<file path="config.mk">
export PLATFORM = asap7
export DESIGN_NAME = mash_sdm_ctrl
export DESIGN_NICKNAME = d
export VERILOG_FILES = /design/src/rtl/pll_sdm_pkg.sv /design/src/rtl/sdm_acc_stage.sv /design/src/rtl/mash_sdm_ctrl.sv
export SDC_FILE = /design/constraint.sdc
export NUM_CORES = 1
export LEC_CHECK = 0
export ABC_AREA = 0
export BUFFER_PORTS_ARGS = -buffer_cell BUFx4_ASAP7_75t_R
export CAP_MARGIN = 20
export CORE_MARGIN = 1
export CORE_UTILIZATION = 40
export CORNER = BC
export DETAILED_ROUTE_END_ITERATION = 6
export SYNTH_ARGS = -nofsm -noshare
export SYNTH_HDL_FRONTEND = slang
export SYNTH_SLANG_ARGS = --single-unit
</file>
<file path="constraint.sdc">
# times in ps, capacitances in fF
create_clock -name clk -period 1660 [get_ports clk]
set_input_delay 498 -clock clk [delete_from_list [all_inputs] [get_ports clk]]
set_output_delay 498 -clock clk [all_outputs]
set_load 1 [all_outputs]
</file>
<file path="src/rtl/pll_sdm_pkg.sv">
// Shared constants and types for the MASH 1-1-1 delta-sigma modulator.
package pll_sdm_pkg;

    // Width and legal range of the noise-shaped divide offset.
    // The 3-bit dn code is two's complement for -3..+3; the otherwise unused
    // code 3'b100 stands for +4 (-4 never occurs in a 1-1-1 MASH).
    localparam int DN_W   = 3;
    localparam int DN_MIN = -3;
    localparam int DN_MAX = 4;

    // Modulator order; there is no order 0, a request for 0 maps to ORD1.
    typedef enum logic [1:0] {
        ORD1 = 2'd1,
        ORD2 = 2'd2,
        ORD3 = 2'd3
    } order_e;

    // Dither LFSR polynomial x^23 + x^18 + 1 (tap positions, 1-based).
    localparam int LFSR_TAP_HI = 23;
    localparam int LFSR_TAP_LO = 18;

    // Map the raw order select onto the enum.
    function automatic order_e decode_order(input logic [1:0] sel);
        case (sel)
            2'd2:    return ORD2;
            2'd3:    return ORD3;
            default: return ORD1;
        endcase
    endfunction

endpackage

</file>
<file path="src/rtl/sdm_acc_stage.sv">
// One first-order accumulator stage of the MASH chain: W-bit state,
// (W+1)-bit sum, carry is the overflow bit.
module sdm_acc_stage #(
    parameter int W = 24
) (
    input  logic         clk,
    input  logic         rst,
    input  logic         en_i,
    input  logic         clr_i,
    input  logic [W-1:0] addend_i,
    input  logic         cin_i,
    output logic [W-1:0] sum_o,
    output logic         carry_o
);

    logic [W-1:0] acc_q;
    logic [W:0]   sum_full;

    assign sum_full = {1'b0, acc_q} + {1'b0, addend_i} + {{W{1'b0}}, cin_i};
    assign sum_o    = sum_full[W-1:0];
    assign carry_o  = sum_full[W];

    // Accumulate modulo 2^W on enabled samples; clear wins over accumulate.
    always_ff @(posedge clk) begin
        if (rst || clr_i) begin
            acc_q <= '0;
        end else if (en_i) begin
            acc_q <= sum_full[W-1:0];
        end
    end

endmodule

</file>
<file path="src/rtl/mash_sdm_ctrl.sv">
// MASH 1-1-1 delta-sigma modulator for the fractional-N divider.
// Runtime order 1..3, optional LSB dither on stage 1, double-buffered config,
// registered per-sample divide ratio with saturation flag.
module mash_sdm_ctrl
    import pll_sdm_pkg::*;
#(
    parameter int                ACC_W     = 24,
    parameter int                N_W       = 8,
    parameter int                LFSR_W    = 23,
    parameter logic [LFSR_W-1:0] LFSR_SEED = LFSR_W'(1)
) (
    input  logic             clk,
    input  logic             rst,
    input  logic             en,
    input  logic             cfg_load,
    input  logic [ACC_W-1:0] cfg_frac,
    input  logic [N_W-1:0]   cfg_nint,
    input  logic [1:0]       cfg_order,
    input  logic             cfg_dither,
    output logic             cfg_busy,
    output logic [DN_W-1:0]  dn,
    output logic [N_W-1:0]   div_ratio,
    output logic             div_valid,
    output logic             sat_err
);

    // Pending (shadow) and active configuration
    logic [ACC_W-1:0] pend_frac_q, act_frac_q, src_frac, use_frac;
    logic [N_W-1:0]   pend_nint_q, act_nint_q, src_nint, use_nint;
    order_e           pend_order_q, act_order_q, src_order, use_order;
    logic             pend_dither_q, act_dither_q, src_dither, use_dither;
    logic             busy_q;
    logic             apply;

    // Accumulator chain
    logic [2:0]       stage_on;
    logic [ACC_W-1:0] stage_in  [3];
    logic [ACC_W-1:0] stage_sum [3];
    logic [2:0]       stage_carry;
    logic [2:0]       c_now;
    logic             dither_bit;
    logic             unused_last_sum;

    // Carry history and noise cancellation
    logic             c2_d_q, c3_d_q, c3_dd_q;
    logic             c2_d_m, c3_d_m, c3_dd_m;
    logic signed [3:0]     dn_sum;
    logic signed [N_W+1:0] ratio_full;
    int                    dn_lo, dn_hi;

    // Dither LFSR and registered outputs
    logic [LFSR_W-1:0] lfsr_q, lfsr_d;
    logic [DN_W-1:0]   dn_q;
    logic [N_W-1:0]    ratio_q, ratio_d;
    logic              valid_q, sat_q, sat_d;

    // A load in the same cycle as en bypasses the shadow so it applies at once.
    always_comb begin
        src_frac   = cfg_load ? cfg_frac : pend_frac_q;
        src_nint   = cfg_load ? cfg_nint : pend_nint_q;
        src_order  = cfg_load ? decode_order(cfg_order) : pend_order_q;
        src_dither = cfg_load ? cfg_dither : pend_dither_q;
        apply      = en && (cfg_load || busy_q);
        use_frac   = apply ? src_frac   : act_frac_q;
        use_nint   = apply ? src_nint   : act_nint_q;
        use_order  = apply ? src_order  : act_order_q;
        use_dither = apply ? src_dither : act_dither_q;
    end

    // Stage enables for the order in effect this sample, plus legal dn range.
    always_comb begin
        stage_on = 3'b001;
        dn_lo    = 0;
        dn_hi    = 1;
        case (use_order)
            ORD2: begin
                stage_on = 3'b011;
                dn_lo    = -1;
                dn_hi    = 2;
            end
            ORD3: begin
                stage_on = 3'b111;
                dn_lo    = DN_MIN;
                dn_hi    = DN_MAX;
            end
            default: ;
        endcase
    end

    assign dither_bit = use_dither & lfsr_q[0];

    // Disabled stages are cleared on every enabled sample, which covers the
    // clear-on-order-drop and keeps them at zero until re-enabled.
    genvar gi;
    generate
        for (gi = 0; gi < 3; gi++) begin : g_stage
            if (gi == 0) begin : g_first
                assign stage_in[gi] = use_frac;
            end else begin : g_chain
                assign stage_in[gi] = stage_sum[gi-1];
            end

            sdm_acc_stage #(
                .W(ACC_W)
            ) u_acc (
                .clk      (clk),
                .rst      (rst),
                .en_i     (en),
                .clr_i    (en & ~stage_on[gi]),
                .addend_i (stage_in[gi]),
                .cin_i    ((gi == 0) ? dither_bit : 1'b0),
                .sum_o    (stage_sum[gi]),
                .carry_o  (stage_carry[gi])
            );
        end
    endgenerate

    // The last stage's sum feeds nothing; only its carry is used.
    assign unused_last_sum = ^stage_sum[2];

    // Noise cancellation: dn = c1 + (c2 - c2_d) + (c3 - 2*c3_d + c3_dd),
    // with every term of a disabled stage forced to zero.
    always_comb begin
        c_now   = stage_carry & stage_on;
        c2_d_m  = c2_d_q  & stage_on[1];
        c3_d_m  = c3_d_q  & stage_on[2];
        c3_dd_m = c3_dd_q & stage_on[2];
        dn_sum  = $signed({3'b000, c_now[0]})
                + $signed({3'b000, c_now[1]}) - $signed({3'b000, c2_d_m})
                + $signed({3'b000, c_now[2]}) - $signed({2'b00, c3_d_m, 1'b0})
                + $signed({3'b000, c3_dd_m});
    end

    // Integer plus offset, clamped to the unsigned ratio range.
    always_comb begin
        ratio_full = $signed({2'b00, use_nint}) + $signed({{(N_W-2){dn_sum[3]}}, dn_sum});
        ratio_d    = ratio_full[N_W-1:0];
        sat_d      = sat_q;
        if (ratio_full < 0) begin
            ratio_d = '0;
            sat_d   = 1'b1;
        end else if (ratio_full[N_W]) begin
            ratio_d = '1;
            sat_d   = 1'b1;
        end
    end

    // Fibonacci LFSR step, only when dither is in use this sample.
    always_comb begin
        lfsr_d = lfsr_q;
        if (use_dither) begin
            lfsr_d = {lfsr_q[LFSR_W-2:0], lfsr_q[LFSR_TAP_HI-1] ^ lfsr_q[LFSR_TAP_LO-1]};
        end
    end

    // Config double buffer: capture on load, promote on the next enabled sample.
    always_ff @(posedge clk) begin
        if (rst) begin
            pend_frac_q   <= '0;
            pend_nint_q   <= '0;
            pend_order_q  <= ORD1;
            pend_dither_q <= 1'b0;
            act_frac_q    <= '0;
            act_nint_q    <= '0;
            act_order_q   <= ORD1;
            act_dither_q  <= 1'b0;
            busy_q        <= 1'b0;
        end else begin
            if (cfg_load) begin
                pend_frac_q   <= cfg_frac;
                pend_nint_q   <= cfg_nint;
                pend_order_q  <= decode_order(cfg_order);
                pend_dither_q <= cfg_dither;
            end
            if (apply) begin
                act_frac_q   <= src_frac;
                act_nint_q   <= src_nint;
                act_order_q  <= src_order;
                act_dither_q <= src_dither;
                busy_q       <= 1'b0;
            end else if (cfg_load) begin
                busy_q <= 1'b1;
            end
        end
    end

    // Sample state and registered outputs advance only on enabled cycles.
    always_ff @(posedge clk) begin
        if (rst) begin
            lfsr_q  <= LFSR_SEED;
            c2_d_q  <= 1'b0;
            c3_d_q  <= 1'b0;
            c3_dd_q <= 1'b0;
            dn_q    <= '0;
            ratio_q <= '0;
            valid_q <= 1'b0;
            sat_q   <= 1'b0;
        end else begin
            valid_q <= en;
            if (en) begin
                lfsr_q  <= lfsr_d;
                c2_d_q  <= c_now[1];
                c3_d_q  <= c_now[2];
                c3_dd_q <= c3_d_m;
                dn_q    <= dn_sum[DN_W-1:0];
                ratio_q <= ratio_d;
                sat_q   <= sat_d;
            end
        end
    end

    // The cancelled carry sum must stay inside the range of the order in use.
    always_ff @(posedge clk) begin
        if (!rst && en) begin
            assert (int'(dn_sum) >= dn_lo && int'(dn_sum) <= dn_hi);
        end
    end

    assign cfg_busy  = busy_q;
    assign dn        = dn_q;
    assign div_ratio = ratio_q;
    assign div_valid = valid_q;
    assign sat_err   = sat_q;

endmodule

</file>
After elaboration in Yosys (flattened, before gate mapping):

Cells that the tools add are included.

* bits of input ports: 39
* word-level logic and storage cells: 70
* bits in registers: 182
* output and inout port bits: 14

* muxes and demuxes: 14
* bitwise logic cells: 12
* equal/unequal tests: 4
* $add $sub $neg: 10
* $lt $le $gt $ge: 1
* reduce and logical (&&, ||, !) cells: 9

Operators with widths (count)
* 24-bit by 24-bit adder with 25-bit output: 3
* 24-bit 2-to-1 mux: 2
* 8-bit 2-to-1 mux: 4
* 25-bit by 1-bit adder with 25-bit output: 1
* 9-bit by 4-bit adder with 10-bit output: 1
* 10-bit by 1-bit < comparator with 1-bit output, second input constant: 1
* 2-bit equality test, second input constant: 4
* 1-bit bitwise AND: 7
* 3-bit case mux with 2 select lines: 1
* 3-bit by 2-bit adder with 4-bit output: 1
* 4-bit by 2-bit adder with 4-bit output: 1
* 1-bit logical OR: 4
* 1-bit 2-to-1 mux: 4
* 2-bit 2-to-1 mux: 2
* 2-bit case mux with 2 select lines: 1
* 2-bit AND reduction: 2
* 4-bit by 3-bit subtractor with 4-bit output: 1
* 3-bit bitwise AND: 1
* 1-bit inverter: 3
* 2-bit by 1-bit subtractor with 3-bit output: 1
* 1-bit by 1-bit adder with 2-bit output: 1
* 2-bit nonzero test: 1
* 2-bit OR reduction: 1
* 1-bit logical AND: 1
* 1-bit bitwise XOR: 1

Longest topological paths before layout:

Gate-level depths: netlist (run 1).

* depth in word-level cells: 17
* mapped depth: 51
* depth with buffers taken out: 43

Hierarchy:

From an unflattened synthesis (run 1), not the netlist that was laid out.

* cells, all modules: 1695
* area total of the unflattened synthesis: 208.188 sq um

Modules (own cells, without submodules)
* sdm_acc_stage: cells each 374, area an instance 44.104 sq um, instances 3
* mash_sdm_ctrl: cells each 573, area an instance 75.874 sq um, instances 1

Worst setup path before layout (run 1):

OpenSTA, ideal clock, no wires.

* kind: input-to-reg
* from: in cfg_load
* to: reg ratio_q[7], in the netlist div_ratio[7]
* data required time: 1645.7 ps
* stages on the path: 49
* path slack: 19.3 ps
* library setup time: 14.3 ps
* arrival: 1626.5 ps
* buffers on the path: 7
* cell sequence: BUFx6f BUFx3 BUFx2 BUFx2 BUFx2 BUFx2 BUFx2 NAND2x1 OA21x2 AND2x2 AOI21x1 NAND2x1 FAx1 AND2x2 FAx1 INVx1 FAx1 FAx1 (+13 left out) MAJx2 MAJx2 MAJx2 OA21x2 FAx1 XNOR2x2 OA21x2 NOR2x1 FAx1 AND2x2 OA211x2 AO21x1 OR5x1 MAJx2 NOR2x1 AOI22x1 OA211x2 AOI211x1

* longest elaborated chain between the ends: 15

Ends and longest elaborated chain
* start, declared: RTL line mash_sdm_ctrl.sv:15 `input logic cfg_load,`
* 1-bit logical OR: RTL line mash_sdm_ctrl.sv:63 `apply = en && (cfg_load || busy_q);`
* 1-bit logical AND: RTL line mash_sdm_ctrl.sv:63
* 24-bit 2-to-1 mux or 1-bit 2-to-1 mux (tied branches)
* 24-bit by 24-bit adder with 25-bit output or 1-bit bitwise AND (tied branches): RTL line sdm_acc_stage.sv:19, mash_sdm_ctrl.sv:90
* 25-bit by 1-bit adder with 25-bit output *: RTL line sdm_acc_stage.sv:19 `assign sum_full = {1'b0, acc_q} + {1'b0, addend_i} + {{W{1'b0}}, cin_i};`
* via g_stage[0].u_acc.sum_full[0]: RTL line sdm_acc_stage.sv:17 `logic [W:0] sum_full;`
* 24-bit by 24-bit adder with 25-bit output *: RTL line sdm_acc_stage.sv:19
* 3-bit bitwise AND *: RTL line mash_sdm_ctrl.sv:124 `c_now = stage_carry & stage_on;`
* 1-bit by 1-bit adder with 2-bit output: RTL line mash_sdm_ctrl.sv:129 `+ $signed({3'b000, c_now[1]}) - $signed({3'b000, c2_d_m})`
* 2-bit by 1-bit subtractor with 3-bit output: RTL line mash_sdm_ctrl.sv:129
* 3-bit by 2-bit adder with 4-bit output *: RTL line mash_sdm_ctrl.sv:130 `+ $signed({3'b000, c_now[2]}) - $signed({2'b00, c3_d_m, 1'b0})`
* 4-bit by 3-bit subtractor with 4-bit output *: RTL line mash_sdm_ctrl.sv:130
* 4-bit by 2-bit adder with 4-bit output *: RTL line mash_sdm_ctrl.sv:131 `+ $signed({3'b000, c3_dd_m});`
* 9-bit by 4-bit adder with 10-bit output *: RTL line mash_sdm_ctrl.sv:136 `ratio_full = $signed({2'b00, use_nint}) + $signed({{(N_W-2){dn_sum[3]}}, dn_sum});`
* 10-bit by 1-bit < comparator with 1-bit output or 8-bit 2-to-1 mux (tied branches): RTL line mash_sdm_ctrl.sv:139, mash_sdm_ctrl.sv:142
* 8-bit 2-to-1 mux *: RTL line mash_sdm_ctrl.sv:139 `if (ratio_full < 0) begin`
* end signal, assigned: RTL line mash_sdm_ctrl.sv:206 `ratio_q <= ratio_d;`
* end, declared: RTL line mash_sdm_ctrl.sv:54 `logic [N_W-1:0] ratio_q, ratio_d;`

The timed path passes the listed nets; every way through them passes the cells marked *.
A chain may end at the register's enable or synchronous reset.

Worst setup path in the final report (run 1):

Ends and elaborated chain as after synthesis.

==> results.toml, run 1 <==
[run_status]
status = "completed"

[hold_path]
holdPathEnd = "sat_err"
hold_depth = 1
min_from = "sat_err"
hold_class = "register to register"

[die]
initial_core_util = 0.4039
die_w_um = 23.46
die_h_um = 23.46
core_um2 = 456.1
ios = 53
dieArea_um2 = 550.4
num_rows = 79

[sta]
fin_tns_setup_ps = 0
tightest_slew_ps = 176.2
post-route-period-util = 0.9463
finalHoldViolCount = 0
setup_viol = 0
final.setup.worst_slack_ps = 89.18
max_slew_margin = 0.4493
fin_crit_ps = 1571
drv_slew = 0
rsz0062_at_grt = "no"
max_freq_mhz = 636.6
skew_ps = 10.23
hold_slack_ps = 36.07

[placed_design]
numPortBuffers = 52
place_ws_ps = 33.83
dpl.hpwl_mm = 2.461
place_congestion = 0.5437

[yosys]
synth_common_cells = "DFFHQNx1, NAND2x1, INVx1"
synth_comb_area_leader = "compound AO/OA/AOI/OAI gates"
synth-main-ff-cell = "DFFHQNx1"
synth_area_um2 = 184.2
ys_warn_count = 1
synthesis.nets = 1459
synth-compound-area-share = 0.2818
synthCells = 1410
synthTopCellsByArea = "DFFHQNx1, XNOR2x2, NAND2x1"
ys_seq_area_frac = 0.2881
synth_xor_area_frac = 0.1073
synth_seq_cells = 182
avgSynthCellArea_um2 = 0.1307
synth_top_area_share = 0.2881
async_reset_ff_frac = 0
yosysMostFrequentCell = "DFFHQNx1"
yosysTopAreaCell = "DFFHQNx1"
ys_types = 46
synthAdderAreaFrac = 0.04741
synthSimpleGateAreaFrac = 0.2169

[layout]
diodes = 0
finalNetCount = 1465
drive_gt1_frac = 0.4251
syn_to_final_growth_pct = 7.218

[clocking]
cts_hold_buf = 0
numCtsBuffers = 17
h-tree-depth = 4
clock_sinks = 182
root_buffer = "BUFx8"
post_cts_resized = 0
clockBufferDepth = 2
cts_tree = "built"
postCtsSetupBuffers = 0
clkTransAtPathRegs_ps = 11
worstSkewPairLatency_ps = 65

[routing]
num_vias = 12250
wl_mm = 3.428
drt-m2-wl_mm = 1.638
drtPass1Iterations = 4
wire_per_inst_um = 2.161
vias_per_cell = 7.723
ant_nets = 0
drt-initial-drc-count = 283
wl_m3_mm = 1.551
drc = 0
dr_wl_m4_um = 175

[global_routing]
grt_first_pass_wirelength_mm = 5.457
grt_use_total = 0.07483
grt_overflow_total = 0
grt_start_max_net_pins = 67
first_global_vias = 10960

[worst_setup_path]
r2r_start = "cfg_busy"
timing.rr.end = "div_ratio[7]"
critical_path_class = "primary input to register"
critPathRequiredTime_ps = 1703
start_kind = "primary input"
worstSetupEndpointType = "register"
crit_fanout = 35
slowest_delay_ps = 63
r2r_cells = 43
rrSetupSlack_ps = 505
slowest_stage = "FAx1"
critPathArrivalTime_ps = 1614

[power]
peakVddDrop_uv = 1204
p_leak_nw = 132.4
finalPower_uw = 729.7
p_per_area_mw_per_mm2 = 3694

[flow_run]
cap_violations = 0
[sequential cells by signal, indices dropped and copies added, names as in the netlist, 3 cells and up]
name                 flops
pend_nint_q              8
lfsr_q                  23
pend_frac_q             24
g_stage.u_acc.acc_q     72
act_nint_q               8
div_ratio                8
dn                       3
act_frac_q              24
[worst max path at each step]
stage | start | endpoint | cells after the start
final | cfg_load | div_ratio[7] | 43
after global routing | cfg_load | div_ratio[7] | 43
after CTS | cfg_load | div_ratio[7] | 43
after detailed placement | cfg_load | div_ratio[7] | 43
after global placement | cfg_load | div_ratio[7] | 43
after floorplan | cfg_load | div_ratio[7] | 49
[power breakdown]
| part | switching, mW | internal (mW) | total (mW) |
|---|---|---|---|
| Clock | 0.0782 | 0.123 | 0.201 |
| Combinational | 0.145 | 0.169 | 0.313 |
| Sequential | 0.0208 | 0.195 | 0.215 |
[worst max-delay path: cells and delay by family]
| kind | cells | cell delay [ps] |
|---|---|---|
| compound gates | 12 | 293 |
| xor+xnor | 1 | 37 |
| fa+ha+maj | 16 | 472 |
| buf+inv | 5 | 94 |
| simple gates | 9 | 201 |
[cells by family (layout without fill, tap and decap cells)]
group,Yosys count,count (layout)
buf+inv,188,206
simple gates,442,442
fa+ha+maj,61,61
flops,182,182
xor+xnor,123,123
compound gates,414,414
[final cells by class]
| class | instances | area, um^2 |
|---|---|---|
| Inverter | 114 | 5.001 |
| Fill cell | 2174 | 258.6 |
| Timing Repair Buffer | 61 | 6.094 |
| Multi-Input combinational cell | 1040 | 120.4 |
| Sequential cell | 182 | 53.07 |
| Tap cell | 158 | 4.607 |
| Clock buffer | 23 | 6.838 |
| Clock inverter | 8 | 1.516 |
[layout by cell type (no fill, tap or decap), types with 16 or more instances in the layout]
cell type and instances:
OA211x2 87, OR2x2 52, AND3x1 28, AO21x1 57, DFFHQNx1 182, XNOR2x2 96, XOR2x2 24, OAI21x1 21
OA21x2 71, NOR2x1 74, AO32x1 17, AO22x1 32, NAND2x1 133, AND2x2 83, AOI21x1 28, MAJx2 51
AO221x1 17, BUFx4 52, OAI22x1 24, INVx1 113, BUFx16f 16, OR3x1 33
[metal layers]
layer | up-vias | track usage | share of wire
M1 | 4927 | - | -
M2 | 6862 | 0.1973 | 0.48
M3 | 406 | 0.1358 | 0.45
M4 | 54 | 0.01603 | 0.051
M5 | 0 | 0.01821 | 0.018
M6 | 0 | 0 | 0
M7 | - | 0 | 0
[per-stage QoR]
stage               instances  utilization  area, um^2
global route             1586       0.4330       197.5
global placement         1555       0.4147       189.2
CTS                      1586       0.4330       197.5
floorplan                1410            -       184.2
detailed placement       1555       0.4147       189.2
finish                   1586       0.4330       197.5
No activity file was read; power rests on OpenSTA's default activity.
==> run 2, diff against run 1 <==
--- a/config.mk
+++ b/config.mk
@@ -12,6 +12,8 @@
 export CORE_UTILIZATION = 40
 export CORNER = BC
 export DETAILED_ROUTE_END_ITERATION = 6
+export GPL_TIMING_DRIVEN = 0
+export SLEW_MARGIN = 20
 export SYNTH_ARGS = -nofsm -noshare
 export SYNTH_HDL_FRONTEND = slang
 export SYNTH_SLANG_ARGS = --single-unit
==> constraint.sdc (replaced) <==
# times in ps, capacitances in fF
create_clock -name clk -period 1459 [get_ports clk]
set_input_delay 437.7 -clock clk [delete_from_list [all_inputs] [get_ports clk]]
set_output_delay 437.7 -clock clk [all_outputs]
set_load 1 [all_outputs]
==> results.toml, run 2 (synthesis results as in run 1) <==
[run_status]
status = "completed"

[sta]
hold_slack_ps = 35.82
fin_tns_setup_ps = 0
rsz0062_at_grt = "no"
final.setup.worst_slack_ps = 31.46
max_slew_margin = 0.6814
drv_slew = 0
skew_ps = 14.18
setup_viol = 0
post-route-period-util = 0.9784
tightest_slew_ps = 101.9
max_freq_mhz = 700.5
fin_crit_ps = 1428
finalHoldViolCount = 0

[routing]
num_vias = 12900
vias_per_cell = 7.672
drc = 0
wire_per_inst_um = 2.286
ant_nets = 0
drt-initial-drc-count = 196
drtPass1Iterations = 4
wl_mm = 3.843

[clocking]
worstSkewPairLatency_ps = 70
cts_tree = "built"
numCtsBuffers = 17
clockBufferDepth = 2
clkTransAtPathRegs_ps = 13
root_buffer = "BUFx8"
h-tree-depth = 4
clock_sinks = 182

[die]
ios = 53
core_um2 = 456.1
die_h_um = 23.46
die_w_um = 23.46
initial_core_util = 0.4039
dieArea_um2 = 550.4
num_rows = 79

[hold_path]
hold_depth = 1
min_from = "div_ratio[3]"
hold_class = "register to register"
holdPathEnd = "div_ratio[3]"

[worst_setup_path]
critPathRequiredTime_ps = 1515
worstSetupEndpointType = "register"
critPathArrivalTime_ps = 1483
slowest_stage = "XNOR2x2"
rrSetupSlack_ps = 353
crit_fanout = 37
critical_path_class = "primary input to register"
start_kind = "primary input"
slowest_delay_ps = 33
r2r_start = "cfg_busy"
r2r_cells = 45
timing.rr.end = "div_ratio[7]"

[layout]
n_fill_cell = 2269
largest_register = "g_stage.u_acc.acc_q"
seq_area_um2 = 53.07
multi_input_area_um2 = 120.7
finalNetCount = 1559
fin_util = 0.4531
reg_top3 = "g_stage.u_acc.acc_q x72, act_frac_q x24, pend_frac_q x24"
diodes = 0
final_common_cell = "DFFHQNx1"
drive_gt1_frac = 0.4655
largest_reg_flops = 72
syn_to_final_growth_pct = 12.19
final_cell_mix = "DFFHQNx1, NAND2x1, INVx1"

[power]
p_leak_nw = 141.2
finalPower_uw = 848.1
p_per_area_mw_per_mm2 = 4104
peakVddDrop_uv = 1599

[placed_design]
place_congestion = 0.5698
dpl.hpwl_mm = 2.934
numPortBuffers = 51
place_ws_ps = -160.1

[global_routing]
first_global_vias = 11430
grt_start_max_net_pins = 29
grt_overflow_total = 0
grt_first_pass_wirelength_mm = 5.981
grt_use_total = 0.08373

[flow_run]
cap_violations = 0
[run 2: cell types whose count changed in the layout (fill, tap and decap cells not counted), moves of 4 or more]
cell / change
BUFx12f: +4
BUFx2: +55
BUFx3: +31
BUFx6f: +4
[run 2: worst max path at each step]
| stage | startpoint | endpoint | cells after the start | slack, ps |
|---|---|---|---|---|
| after floorplan | cfg_load | div_ratio[7] | 49 | -29 |
| after global placement | en | div_ratio[7] | 44 | -158 |
| after detailed placement | en | div_ratio[7] | 44 | -160 |
| after CTS | cfg_load | div_ratio[3] | 53 | 0.7 |
| after global routing | cfg_load | div_ratio[7] | 49 | 5 |
| final | cfg_load | div_ratio[7] | 48 | 31 |
[run 2: per-stage QoR]
stage | cell area [um^2] | std cells
floorplan | 185.6 | 1410
global placement | 195.4 | 1619
detailed placement | 195.4 | 1619
CTS | 205.5 | 1664
global route | 206.7 | 1681
finish | 206.7 | 1681
[run 2: power breakdown]
group | switching [mW] | total (mW) | internal [mW] | leakage (nW)
logic | 0.174 | 0.381 | 0.207 | 104
clock network | 0.0949 | 0.224 | 0.129 | 7.38
registers | 0.0215 | 0.243 | 0.221 | 29.5
total | 0.290 | 0.848 | 0.558 | 141
[run 2: routing by layer]
metal  vias to the layer above  track usage  wire [um]
M7                           -            0          0
M6                           0            0          0
M5                           0      0.01771         66
M4                          58      0.01666        206
M3                         457       0.1600       1818
M2                        7267       0.2145       1751
M1                        5115            -          -
[run 2: cell type report]
type | count | area share
Sequential cell | 182 | 0.2568
Tap cell | 158 | 0.02229
Timing Repair Buffer | 87 | 0.04071
Inverter | 114 | 0.02427
Clock buffer | 20 | 0.02949
Multi-Input combinational cell | 1040 | 0.5841
Buffer | 68 | 0.02907
Clock inverter | 12 | 0.01326
[run 2: worst max-delay path: cells and delay by family]
kind / cells / cell delay [ps]
AOI/OAI and AO/OA: 19 / 387
xor gates and xnor gates: 3 / 93
buffers and inverters: 7 / 112
adders and majority gates: 8 / 194
and+or+nand+nor: 11 / 219
[run 2: repair_timing]
action,4_1_cts,5_1_grt
pin swaps,11,26
hold buffers,0,0
setup buffers,15,21
endpoints found under the setup margin,9,9
resized for setup,1,5
==> run 3, diff against run 2 <==
--- a/config.mk
+++ b/config.mk
@@ -5,13 +5,13 @@
 export SDC_FILE = /design/constraint.sdc
 export NUM_CORES = 1
 export LEC_CHECK = 0
-export ABC_AREA = 0
-export BUFFER_PORTS_ARGS = -buffer_cell BUFx4_ASAP7_75t_R
+export ABC_AREA = 1
 export CAP_MARGIN = 20
 export CORE_MARGIN = 1
 export CORE_UTILIZATION = 40
 export CORNER = BC
 export DETAILED_ROUTE_END_ITERATION = 6
+export DONT_BUFFER_PORTS = 1
 export GPL_TIMING_DRIVEN = 0
 export SLEW_MARGIN = 20
 export SYNTH_ARGS = -nofsm -noshare
==> results.toml, run 3 <==
[die]
ios = 53
dieArea_um2 = 609.7
die_w_um = 24.69
initial_core_util = 0.4062
die_h_um = 24.69
core_um2 = 507.0
num_rows = 83

[global_routing]
grt_use_total = 0.08781
first_global_vias = 13550
grt_start_max_net_pins = 19
grt_first_pass_wirelength_mm = 6.841
use_m4 = 0.02017
grt_overflow_total = 0
top_usage_layer = "M2"
grt_use_m3 = 0.1871
use_m2 = 0.2011

[routing]
drt-initial-drc-count = 260
drc = 0
wire_per_inst_um = 2.166
vias_per_cell = 7.142
num_vias = 14330
drtPass1Iterations = 4
ant_nets = 0
wl_mm = 4.345

[worst_setup_path]
crit_buf_inv = 9
r2r_start = "cfg_busy"
slowest_stage = "FAx1"
critPathRequiredTime_ps = 1508
start_kind = "primary input"
critPathArrivalTime_ps = 1463
path_delay_family = "simple AND/OR/NAND/NOR gates"
startpoint = "cfg_load"
slowest_delay_ps = 50
rrSetupSlack_ps = 366
crit_fanout = 10
crit_cells = 48
r2r_cells = 48
critical_path_class = "primary input to register"
worstSetupEndpointType = "register"
timing.rr.end = "div_ratio[2]"
path_common_cell = "NAND2x1"

[sta]
skew_ps = 6.730
fin_crit_ps = 1414
finalHoldViolCount = 0
setup_viol = 0
hold_slack_ps = 41.13
drv_slew = 0
post-route-period-util = 0.9693
final.setup.worst_slack_ps = 44.83
rsz0062_at_grt = "no"
tightest_slew_ps = 110.8
max_freq_mhz = 707.1
max_slew_margin = 0.6539

[yosys]
yosysTopAreaCell = "DFFHQNx1"
synthesis.nets = 1857
ys_types = 36
synth_top_area_share = 0.2576
ys_seq_area_frac = 0.2576
synth_common_cells = "INVx1, NAND2x1, NOR2x1"
ys_warn_count = 1
synthTopCellsByArea = "DFFHQNx1, NAND2x1, NOR2x1"
synthCells = 1808
avgSynthCellArea_um2 = 0.1139
synth_seq_cells = 182
async_reset_ff_frac = 0
yosysMostFrequentCell = "INVx1"
synth-main-ff-cell = "DFFHQNx1"
synth_area_um2 = 206.0

[power]
p_leak_nw = 143.7
p_per_area_mw_per_mm2 = 3346
clkPwrFrac = 0.327
peakVddDrop_uv = 1045
p_sw_uw = 270.1
p_seq_frac = 0.302
p_int_uw = 465.3
power_frac_comb = 0.371
p_sw_frac = 0.3672

[layout]
final_cell_mix = "INVx1, NAND2x1, NOR2x1"
syn_to_final_growth_pct = 6.724
final_common_cell = "INVx1"
reg_top3 = "g_stage.u_acc.acc_q x72, act_frac_q x24, pend_frac_q x24"
final_area_um2 = 219.8
drive_gt1_frac = 0.2060
finalNetCount = 1876
fin_util = 0.4336
diodes = 0
largest_register = "g_stage.u_acc.acc_q"
largest_reg_flops = 72

[clocking]
cts_hold_buf = 0
h-tree-depth = 4
cts_tree = "built"
post_cts_resized = 0
clkTransAtPathRegs_ps = 11
root_buffer = "BUFx8"
postCtsSetupBuffers = 0
worstSkewPairLatency_ps = 64
numCtsBuffers = 17
clockBufferDepth = 2
clock_sinks = 182

[placed_design]
postPlaceCellArea_um2 = 210.8
numPortBuffers = 0
dpl.hpwl_mm = 3.538
place_ws_ps = -17.75
place_congestion = 0.5729

[flow_run]
cap_violations = 0

[run_status]
status = "completed"

[hold_path]
min_from = "lfsr_q[0]"
holdPathEnd = "lfsr_q[0]"
hold_class = "register to register"
hold_depth = 1
[run 3: cell count changes after synthesis, moves of 64 or more]
cell,change
OA211x2,-64
NOR2x1,+165
OAI21x1,+109
AOI21x1,+133
INVx1,+150
XNOR2x2,-84
NAND2x1,+117
[run 3: cells by family (layout without fill, tap and decap cells)]
kind of cell | Yosys count | after routing | synth area share
and+or+nand+nor | 684 | 684 | 0.3160
AOI/OAI and AO/OA | 532 | 532 | 0.2823
buffers and inverters | 330 | 362 | 0.08034
DFF | 182 | 182 | 0.2576
xor gates and xnor gates | 65 | 65 | 0.05061
adders and majority gates | 15 | 15 | 0.01309
[run 3: per-layer routing]
layer | vias up | wire length [um]
M7 | - | 0
M6 | 0 | 0
M5 | 0 | 72
M4 | 61 | 212
M3 | 449 | 2222
M2 | 8004 | 1838
M1 | 5813 | -
[run 3: worst max-delay path by stage]
stage	end	slack [ps]
CTS	div_ratio[3]	48
global route	div_ratio[2]	5
finish	div_ratio[2]	45
detailed placement	div_ratio[7]	-18
floorplan	div_ratio[0]	109
global placement	div_ratio[2]	-12
[run 3: area by class of cell]
cell class,count,area [um^2]
flip-flops and latches,182,53.07
well taps,166,4.841
clock inverters,10,2.129
fillers,2587,287.2
plain buffers,57,4.418
clock buffers,22,6.882
inverters,273,12.13
multi-input cells,1296,136.4
[run 3: power groups by stage]
stage,clock (mW),combinational (mW),sequential (mW)
3_5_place_dp,0,0.273,0.228
2_1_floorplan,0,0.248,0.227
3_3_place_gp,0,0.271,0.228
4_1_cts,0.242,0.274,0.222
5_1_grt,0.248,0.286,0.223
6_report,0.240,0.273,0.222
[run 3: metrics by stage]
| step | TNS (ps) | cells | power (mW) |
|---|---|---|---|
| 2_1_floorplan | 0 | 1808 | 0.4752 |
| 3_3_place_gp | -100.2 | 1974 | 0.4990 |
| 3_5_place_dp | -153.2 | 1974 | 0.5008 |
| 4_1_cts | 0 | 2006 | 0.7389 |
| 5_1_grt | 0 | 2006 | 0.7573 |
| 6_report | 0 | 2006 | 0.7356 |
